`config.mk`:
```
export PLATFORM = asap7
export DESIGN_NAME = prefix_adder_exp_delay
export DESIGN_NICKNAME = d
export VERILOG_FILES = /design/src/rtl/prefix_adder_exp_delay.sv
export SDC_FILE = /design/constraint.sdc
export NUM_CORES = 1
export LEC_CHECK = 0
export BUFFER_PORTS_ARGS = -buffer_cell BUFx2_ASAP7_75t_R
export CAP_MARGIN = 30
export CORE_MARGIN = 0.5
export CORE_UTILIZATION = 35
export CORNER = WC
export DETAILED_ROUTE_END_ITERATION = 12
export HOLD_SLACK_MARGIN = 5.0
export SLEW_MARGIN = 20
export SYNTH_ARGS = -nofsm -noshare
export SYNTH_HDL_FRONTEND = slang
export SYNTH_SLANG_ARGS = --single-unit
```
`constraint.sdc`:
```
# times in ps, capacitances in fF
create_clock -name clk -period 200 [get_ports clk]
set_input_delay 20 -clock clk [delete_from_list [all_inputs] [get_ports clk]]
set_output_delay 20 -clock clk [all_outputs]
set_load 0.5 [all_outputs]
```
`src/rtl/prefix_adder_exp_delay.sv`:
```
// Shift line carrying {valid, vector index, expected result} alongside the DUT pipeline.
module prefix_adder_exp_delay #(
    parameter int unsigned DEPTH = 3,
    parameter int unsigned EXP_W = 65
) (
    input  logic             clk,
    input  logic             rst_n,
    input  logic             push_valid_i,
    input  logic [31:0]      push_idx_i,
    input  logic [EXP_W-1:0] push_exp_i,
    output logic             out_valid_o,
    output logic [31:0]      out_idx_o,
    output logic [EXP_W-1:0] out_exp_o,
    output logic             any_valid_o
);

    logic [DEPTH-1:0] valid_q;
    logic [31:0]      idx_q [DEPTH];
    logic [EXP_W-1:0] exp_q [DEPTH];

    always_ff @(posedge clk or negedge rst_n) begin
        if (!rst_n) begin
            valid_q <= '0;
            for (int i = 0; i < int'(DEPTH); i++) begin
                idx_q[i] <= '0;
                exp_q[i] <= '0;
            end
        end else begin
            valid_q[0] <= push_valid_i;
            idx_q[0]   <= push_idx_i;
            exp_q[0]   <= push_exp_i;
            for (int i = 1; i < int'(DEPTH); i++) begin
                valid_q[i] <= valid_q[i-1];
                idx_q[i]   <= idx_q[i-1];
                exp_q[i]   <= exp_q[i-1];
            end
        end
    end

    assign out_valid_o = valid_q[DEPTH-1];
    assign out_idx_o   = idx_q[DEPTH-1];
    assign out_exp_o   = exp_q[DEPTH-1];
    assign any_valid_o = |valid_q;

endmodule

```
==> metrics.csv, run 1 <==
stage,metric,value,unit
run_status,status,"finished, violations left",
run_status,violations,"hold timing, setup timing",
detailed_routing,ant_nets,0,
grt,grt_usage,0.0590,
logic_synthesis,syn_inst,687,
timing,finalHoldViolCount,6,
layout,layout.area.seq,111,sq um
logic_synthesis,yosys_warnings,1,
timing,holdWs,-63.3,ps
detailed_routing,wl_m4,187,um
detailed_routing,drt-m2-wl,639,um
clocking,path_clk_slew,22,ps
logic_synthesis,seq_area_frac_synth,0.846,
timing,drv_slew,0,
critical_path,cp.arrival,315,ps
logic_synthesis,synth_most_common_cell,DFFASRHQNx1,
logic_synthesis,yosysTopAreaCell,DFFASRHQNx1,
grt,grt-ovfl-total,0,
die,num_io_pins,199,
detailed_routing,drt_first_pass_iters,4,
detailed_routing,drt-total-wl,2.35,mm
logic_synthesis,ys_top_cells_by_count,"DFFASRHQNx1 (294), INVx1 (293), BUFx2 (97)",
timing,max_freq,2990,MHz
timing,layout_min_cycle_time,335,ps
power,peakVddDrop,4.54,mV
logic_synthesis,syn_area,132,sq um
detailed_routing,vias_per_cell,4.61,
clocking,clock_path_buffers,3,
logic_synthesis,synth_cell_types,6,
power,total_power,0.00251,W
layout,syn_to_final_growth,58.9,%
worst_hold_path,holdPathStages,3,
die,dieWidth,20.4,um
placement,dp_slack,7.43,ps
critical_path,ff2ff_path_depth,3,
timing,finalCritPeriodShare,1.67,
grt,grt_pass1_vias,7506,
grt,m3_usage,0.135,
die,start_util,0.355,
critical_path,crit_required,180,ps
clocking,cts.sinks,294,
die,core,371,sq um
placement,hpwl,1.20,mm
logic_synthesis,postSynth.asyncResetShare,1.00,
grt,grt_util_m4,0.0268,
die,die_h,20.4,um
critical_path,setup.worst_path.start_class,register,
grt,grt_max_degree,34,
power,p_leak,1800,nW
layout,fillCellCount,1479,
timing,clock_skew,8.87,ps
layout,fin_area,209,sq um
timing,setup_slack,-135,ps
logic_synthesis,synthTopCellsByArea,"DFFASRHQNx1 (85%), INVx1 (9.7%), BUFx2 (5.4%)",
grt,m2_usage,0.0997,
critical_path,endpoint_kind,primary output,
timing,setup_violations,100,
detailed_routing,wl_per_cell,1.26,um
logic_synthesis,synth_top_area_frac,0.846,
logic_synthesis,synth_seq_cells,294,
worst_hold_path,hold_class,input port to register,
grt,grt_busiest_layer,M3,
detailed_routing,dr_wl_m3,1.39,mm
placement,io_buffers,198,
power,power_density,12000,mW/mm^2
die,die-area,416,sq um
clocking,clock_latency,138,ps
critical_path,crit_path_max_incr_delay,109,ps
critical_path,crit_fanout,2,
detailed_routing,drc,0,
timing,relSlewSlack,0.688,
logic_synthesis,synth_flop_cell,DFFASRHQNx1,
layout,fin_nets,1806,
logic_synthesis,avgSynthCellArea,0.192,sq um
placement,routabilityCongestion,0.539,
clocking,cts_tree,built,
timing,rsz0062_at_grt,yes,
grt,grt_pass1_wl,3.18,mm
timing,worst_pin_slew,99.9,ps
clocking,cts_buffers,36,
clocking,root_buffer,BUFx4,
layout,drive_gt1_frac,0.489,
flow_run,maxCapViolCount,0,
detailed_routing,vias,8605,
layout,final_util,0.565,
clocking,htreeDepth,2,
critical_path,worstPathCellList,"NAND3x2, BUFx3",
layout,n_antenna_cell,0,
placement,postPlaceCellArea,158,sq um
critical_path,cpMaxStageDelayCell,DFFASRHQNx1,
layout,multi_input_area,0.292,sq um
die,rows,71,
critical_path,path_class,register to primary output,
detailed_routing,drt_iter0_markers,136,
## layout make-up
type / count / share of cell area
Sequential cell: 294 / 0.532
Timing Repair Buffer: 785 / 0.284
Inverter: 294 / 0.0615
Tie cell: 294 / 0.0614
Clock buffer: 54 / 0.0391
Tap cell: 142 / 0.0198
Multi-Input combinational cell: 1 / 0.00139
Clock inverter: 1 / 0.000418
## metal layers
metal	vias to the layer above	part of all wire
M1	3428	-
M2	4558	0.27
M3	436	0.59
M4	183	0.080
M5	0	0.055
M6	0	0
M7	-	0
## report_power, final
group / internal, W / switching (W) / total, W
Clock: 0.000599 / 0.000437 / 0.00104
Combinational: 0.000174 / 0.000133 / 0.000308
Sequential: 0.00115 / 0.0000211 / 0.00117
Total: 0.00192 / 0.000591 / 0.00251
## registers in the layout (all words and copies together), names as in the netlist
name and cells:
valid_q 3, out_exp_o 65, exp_q 130, out_idx_o 32, idx_q 64
## cells by family after synthesis
| group | Yosys count | share of synthesized area |
|---|---|---|
| DFF | 294 | 0.846 |
| and+or+nand+nor | 1 | 0.00221 |
| other | 1 | 0.000332 |
| buffers and inverters | 391 | 0.151 |
## through the flow
step / instances / TNS, ps
2_1_floorplan: 980 / 0
3_3_place_gp: 1237 / 0
3_5_place_dp: 1237 / 0
4_1_cts: 1552 / -9786
5_1_grt: 1865 / -11028
6_report: 1865 / -8910
## final timing paths
check / start / to / slack (ps)
setup reg to reg: valid_q[0] / valid_q[1] / -29
hold reg to reg: exp_q[103] / out_exp_o[38] / 59
min in group asynchronous: rst_n / out_exp_o[59] / 36
max in group asynchronous: rst_n / out_idx_o[13] / 49
setup / recovery: valid_q[0] / any_valid_o / -135
hold / removal: push_exp_i[49] / exp_q[179] / -63
## worst max-delay path, delay by kind of cell, from the launching register on
kind                   cells  cell delay (ps)
buffers and inverters      1               30
and+or+nand+nor            1               37
DFF                        1              109
## placed cells by master, fill, tap and decap left out
cell and instances:
BUFx4 5, BUFx10 1, BUFx8 40, INVx4 1, BUFx3 105, BUFx6f 8
BUFx2 680, TIEHIx1 294, INVx2 1, INVx1 293, DFFASRHQNx1 294, NAND3x2 1
## timing repair
action | in CTS | in global routing
setup endpoints to repair | 99 | 100
endpoints found under the hold margin | 392 | 84
setup buffers | 1 | 1
hold buffers | 259 | 312
Note: power is estimated with default switching activity, not from simulation.
==> run 2, diff against run 1 <==
--- a/config.mk
+++ b/config.mk
@@ -8,10 +8,11 @@
 export BUFFER_PORTS_ARGS = -buffer_cell BUFx2_ASAP7_75t_R
 export CAP_MARGIN = 30
 export CORE_MARGIN = 0.5
-export CORE_UTILIZATION = 35
+export CORE_UTILIZATION = 43
 export CORNER = WC
 export DETAILED_ROUTE_END_ITERATION = 12
 export HOLD_SLACK_MARGIN = 5.0
+export PLACE_DENSITY = 0.66
 export SLEW_MARGIN = 20
 export SYNTH_ARGS = -nofsm -noshare
 export SYNTH_HDL_FRONTEND = slang
==> metrics.csv, run 2 (synthesis results as in run 1) <==
stage,metric,value,unit,change
run_status,status,"finished, violations left",,
run_status,violations,setup timing,,
detailed_routing,highest_layer,M5,,
detailed_routing,wl_m4,222,um,+19%
power,power_density,12400,mW/mm^2,+3.4%
timing,max_freq,2990,MHz,+0.10%
timing,setup_violations,99,,-1.0%
detailed_routing,drt_first_pass_iters,4,,unchanged
layout,regMostFlops,exp_q,,
clocking,clock_path_buffers,3,,unchanged
die,core,301,sq um,-19%
die,die_h,18.5,um,-9.3%
critical_path,setup.worst_path.start_class,register,,
placement,hpwl,1.14,mm,-4.3%
power,sequentialPowerShare,0.462,,-0.003
grt,grt_pass1_wl,3.24,mm,+1.9%
critical_path,cp.arrival,314,ps,about the same
power,total_power,0.00253,W,+0.73%
clocking,cts_buffers,36,,unchanged
critical_path,endpoint_kind,primary output,,
timing,layout_min_cycle_time,334,ps,-0.348 ps
placement,io_buffers,198,,unchanged
placement,routabilityCongestion,0.528,,-1.9%
detailed_routing,vias,8681,,+0.88%
power,p_sw_frac,0.241,,+0.00576
timing,drv_slew,0,,unchanged
grt,grt_usage,0.0719,,+0.0129
power,p_int,0.00192,W,about the same
power,combPwrFrac,0.115,,-0.007
die,rows,64,,-9.9%
critical_path,crit_required,180,ps,about the same
detailed_routing,drc,0,,unchanged
layout,most-common-layout-cells,"BUFx2 (613), DFFASRHQNx1 (294), TIEHIx1 (294), INVx1 (293), BUFx3 (102)",,
layout,final_util,0.677,,+0.112
clocking,path_clk_slew,24,ps,+2 ps
detailed_routing,drt-total-wl,2.44,mm,+4.1%
power,peakVddDrop,4.89,mV,+7.5%
layout,final_common_cell,BUFx2,,
detailed_routing,drt_iter0_markers,189,,+39%
clocking,cts_tree,built,,
critical_path,crit_fanout,2,,unchanged
die,dieWidth,18.5,um,-9.3%
clocking,cts.sinks,294,,unchanged
timing,clock_skew,11.0,ps,+2.14 ps
timing,setup_slack,-134,ps,+0.348 ps
layout,largest_reg_flops,130,,unchanged
layout,drive_gt1_frac,0.467,,-0.0213
clocking,clock_latency,137,ps,about the same
die,num_io_pins,199,,unchanged
die,start_util,0.437,,+0.0816
timing,worst_pin_slew,91.4,ps,-8.52 ps
detailed_routing,drt-m2-wl,676,um,+5.8%
timing,finalCritPeriodShare,1.67,,-0.00174
timing,relSlewSlack,0.714,,+0.0266
power,p_leak,1730,nW,-3.8%
layout,syn_to_final_growth,54.9,%,
flow_run,maxCapViolCount,0,,unchanged
worst_hold_path,hold_class,input port to register,,
critical_path,path_class,register to primary output,,
placement,dp_slack,7.09,ps,-0.336 ps
layout,fin_nets,1730,,-4.2%
timing,rsz0062_at_grt,yes,,
clocking,htreeDepth,2,,unchanged
detailed_routing,ant_nets,0,,unchanged
grt,grt-ovfl-total,0,,unchanged
layout,n_antenna_cell,0,,unchanged
grt,grt_pass1_vias,7545,,+0.52%
detailed_routing,vias_per_cell,4.87,,+5.6%
detailed_routing,dr_wl_m3,1.43,mm,+2.7%
power,p_switching,0.000610,W,+3.2%
clocking,root_buffer,BUFx4,,
die,die-area,342,sq um,-18%
power,power_frac_clock,0.423,,+0.011
detailed_routing,wl_per_cell,1.37,um,+9.0%
grt,grt_max_degree,35,,+2.9%
timing,finalHoldViolCount,0,,-6
## run 2: changes by cell type in the layout (fill, tap and decap cells not counted)
cell          change
BUFx8             -1
BUFx3             -3
INVx3             +2
BUFx2            -67
CKINVDCx6p67      +1
INVx4             -1
## run 2: power groups by stage
stage          Sequential [W]  Clock [W]  Combinational [W]
2_1_floorplan         0.00119          0          0.0000792
3_3_place_gp          0.00119          0           0.000144
3_5_place_dp          0.00119          0           0.000145
4_1_cts               0.00117    0.00108           0.000221
5_1_grt               0.00117    0.00113           0.000308
6_report              0.00117    0.00107           0.000291
## run 2: layout make-up
class | count | area (sq um)
Clock buffer | 59 | 8.46
Clock inverter | 3 | 0.496
Fill cell | 1104 | 97.4
Inverter | 294 | 12.9
Multi-Input combinational cell | 1 | 0.292
Sequential cell | 294 | 111
Tap cell | 128 | 3.73
Tie cell | 294 | 12.9
Timing Repair Buffer | 709 | 53.9
## run 2: worst paths after layout
kind / startpoint / to / slack [ps] / cells after the start
worst max-delay path: valid_q[2] / any_valid_o / -134 / 2
worst min-delay path: push_idx_i[9] / idx_q[73] / 14 / 6
worst max register to register: valid_q[0] / valid_q[1] / 7 / 2
worst min register to register: idx_q[42] / out_idx_o[10] / 60 / 1
max in group asynchronous: rst_n / out_exp_o[26] / 43 / 8
min in group asynchronous: rst_n / idx_q[75] / 35 / 7
## run 2: timing repair
item / 4_1_cts / 5_1_grt
cloned: 0 / 0
hold buffers: 260 / 237
setup endpoints to repair: 99 / 99
hold endpoints to repair: 392 / 79
setup buffers: 1 / 0
## run 2: routing by layer
metal  track usage  up-vias
M6               0        0
M3           0.165      573
M5          0.0279        0
M2           0.131     4663
M1               -     3283
M4          0.0261      162
M7               0        -
## run 2: critical path: stages (launching register included)
cell and delay (ps):
DFFASRHQNx1 119, NAND3x2 31, BUFx3 31
## run 2: through the flow
step	setup TNS, ps	std cells	hold WS, ps	area, sq um
2_1_floorplan	0	980	-8.25	145
6_report	-8582	1782	13.9	204
3_5_place_dp	0	1222	26.9	157
4_1_cts	-9144	1545	-68.9	187
5_1_grt	-10133	1782	5.83	204
3_3_place_gp	0	1222	26.7	157
==> run 3, diff against run 2 <==
--- a/config.mk
+++ b/config.mk
@@ -12,7 +12,7 @@
 export CORNER = WC
 export DETAILED_ROUTE_END_ITERATION = 12
 export HOLD_SLACK_MARGIN = 5.0
-export PLACE_DENSITY = 0.66
+export PLACE_DENSITY = 0.68
 export SLEW_MARGIN = 20
 export SYNTH_ARGS = -nofsm -noshare
 export SYNTH_HDL_FRONTEND = slang
==> constraint.sdc (replaced) <==
# times in ps, capacitances in fF
create_clock -name clk -period 280 [get_ports clk]
set_input_delay 28 -clock clk [delete_from_list [all_inputs] [get_ports clk]]
set_output_delay 28 -clock clk [all_outputs]
set_load 0.5 [all_outputs]
==> metrics.csv, run 3 (synthesis results as in run 1) <==
stage,metric,value,unit,change
timing,finalHoldViolCount,0,,unchanged
detailed_routing,vias_per_cell,4.86,,-0.24%
power,combPwrFrac,0.117,,+0.002
power,peakVddDrop,3.32,mV,-32%
power,power_density,8750,mW/mm^2,-29%
run_status,status,"finished, violations left",,
layout,syn_to_final_growth,54.3,%,
placement,routabilityCongestion,0.540,,+2.2%
power,p_leak,1730,nW,-0.39%
layout,most-common-layout-cells,"BUFx2 (607), DFFASRHQNx1 (294), TIEHIx1 (294), INVx1 (293), BUFx3 (104)",,
grt,grt_usage,0.0742,,+0.00229
detailed_routing,drc,0,,unchanged
clocking,htreeDepth,2,,unchanged
clocking,clock_path_buffers,3,,unchanged
timing,worst_pin_slew,135,ps,+44.1 ps
clocking,cts_buffers,35,,-2.8%
critical_path,path_class,register to primary output,,
die,rows,64,,unchanged
critical_path,ff2ff_setup_slack,56,ps,+49 ps
grt,grt_max_degree,53,,+51%
critical_path,cpMaxStageDelayCell,DFFASRHQNx1,,
power,power_frac_clock,0.413,,-0.010
critical_path,setup.worst_path.start_class,register,,
timing,relSlewSlack,0.577,,-0.138
timing,drv_slew,0,,unchanged
clocking,root_buffer,BUFx4,,
critical_path,crit_start,valid_q[1],,
worst_hold_path,hold_class,input port to asynchronous set/reset pin,,
critical_path,r2r-start,valid_q[0],,
layout,fin_area,203,sq um,-0.37%
grt,grt_pass1_vias,7745,,+2.7%
placement,dp_cells,1223,,+0.082%
layout,drive_gt1_frac,0.465,,-0.00226
placement,dp_slack,79.2,ps,+72.1 ps
flow_run,maxCapViolCount,0,,unchanged
detailed_routing,vias,8626,,-0.63%
critical_path,crit_required,252,ps,+72 ps
clocking,clock_latency,132,ps,-5 ps
grt,grt-ovfl-total,0,,unchanged
grt,grt_pass1_wl,3.32,mm,+2.6%
power,p_sw_frac,0.236,,-0.00449
placement,io_buffers,198,,unchanged
layout,largest_reg_flops,130,,unchanged
die,die_h,18.5,um,unchanged
detailed_routing,drt_first_pass_iters,3,,-1
clocking,cts_tree,built,,
die,core,301,sq um,unchanged
power,sequentialPowerShare,0.470,,+0.008
detailed_routing,ant_nets,0,,unchanged
layout,fin_cells,1775,,-0.39%
critical_path,worstPathCellList,"NAND3x2, BUFx3",,
timing,finalCritPeriodShare,1.20,,
critical_path,ff2ff_path_depth,3,,+1
die,num_io_pins,199,,unchanged
layout,fin_nets,1728,,-0.12%
layout,regMostFlops,exp_q,,
run_status,violations,setup timing,,
die,die-area,342,sq um,unchanged
critical_path,endpoint_kind,primary output,,
timing,setup_violations,99,,unchanged
critical_path,r2r-end,valid_q[1],,
layout,final_util,0.674,,-0.00252
timing,setup_slack,-56.2,ps,+78.0 ps
layout,n_antenna_cell,0,,unchanged
critical_path,crit_path_max_incr_delay,114,ps,-5 ps
timing,max_freq,2970,MHz,
die,start_util,0.437,,unchanged
critical_path,crit_fanout,2,,unchanged
die,dieWidth,18.5,um,unchanged
layout,final_common_cell,BUFx2,,
clocking,path_clk_slew,24,ps,about the same
critical_path,cp.arrival,308,ps,-6 ps
timing,layout_min_cycle_time,336,ps,
timing,rsz0062_at_grt,yes,,
detailed_routing,drt-total-wl,2.48,mm,+1.6%
timing,clock_skew,10.7,ps,-0.306 ps
placement,postPlaceCellArea,157,sq um,about the same
placement,hpwl,1.16,mm,+1.2%
detailed_routing,wl_per_cell,1.40,um,+2.0%
power,total_power,0.00178,W,-30%
power,p_switching,0.000420,W,-31%
power,p_int,0.00136,W,-29%
detailed_routing,drt_iter0_markers,135,,-29%
clocking,cts.sinks,294,,unchanged
## run 3: metrics by stage
step / hold slack, ps / TNS (ps)
2_1_floorplan: -0.248 / 0
3_3_place_gp: 34.7 / 0
3_5_place_dp: 34.9 / 0
4_1_cts: -57.5 / -1688
5_1_grt: 12.8 / -2775
6_report: 16.9 / -1140
## run 3: power groups by stage
stage               combinational [W]  clock, W  sequential [W]
detailed placement           0.000105         0        0.000851
global route                 0.000221  0.000772        0.000837
floorplan                   0.0000566         0        0.000849
CTS                          0.000158  0.000737        0.000835
global placement             0.000103         0        0.000849
finish                       0.000209  0.000735        0.000836
## run 3: cell type report
type	count	area [sq um]
Timing Repair Buffer	708	53.9
Tap cell	128	3.73
Clock buffer	56	8.19
Fill cell	1060	98.1
Tie cell	294	12.9
Sequential cell	294	111
Multi-Input combinational cell	1	0.292
Inverter	294	12.9
## run 3: repair_timing
action,4_1_cts,5_1_grt
setup endpoints to repair,99,99
setup buffers,1,1
hold buffers,257,237
endpoints found under the hold margin,369,79
## run 3: worst max-delay path: cells and delay by family, from the launching register on
family                 cells  cell delay [ps]
flip-flops                 1              114
AND/OR/NAND/NOR            1               34
buffers and inverters      1               30
## run 3: how the worst max path moves through the flow
| stage | end | depth (start not counted) |
|---|---|---|
| floorplan | any_valid_o | 1 |
| global placement | any_valid_o | 2 |
| detailed placement | any_valid_o | 2 |
| CTS | any_valid_o | 2 |
| global route | any_valid_o | 2 |
| finish | any_valid_o | 2 |
## run 3: routing by layer
metal  track usage  up-vias  wire length (um)
M2           0.135     4638               664
M7               0        -                 0
M1               -     3274                 -
M3           0.171      547              1460
M4          0.0255      167               230
M5          0.0292        0               127
M6               0        0                 0
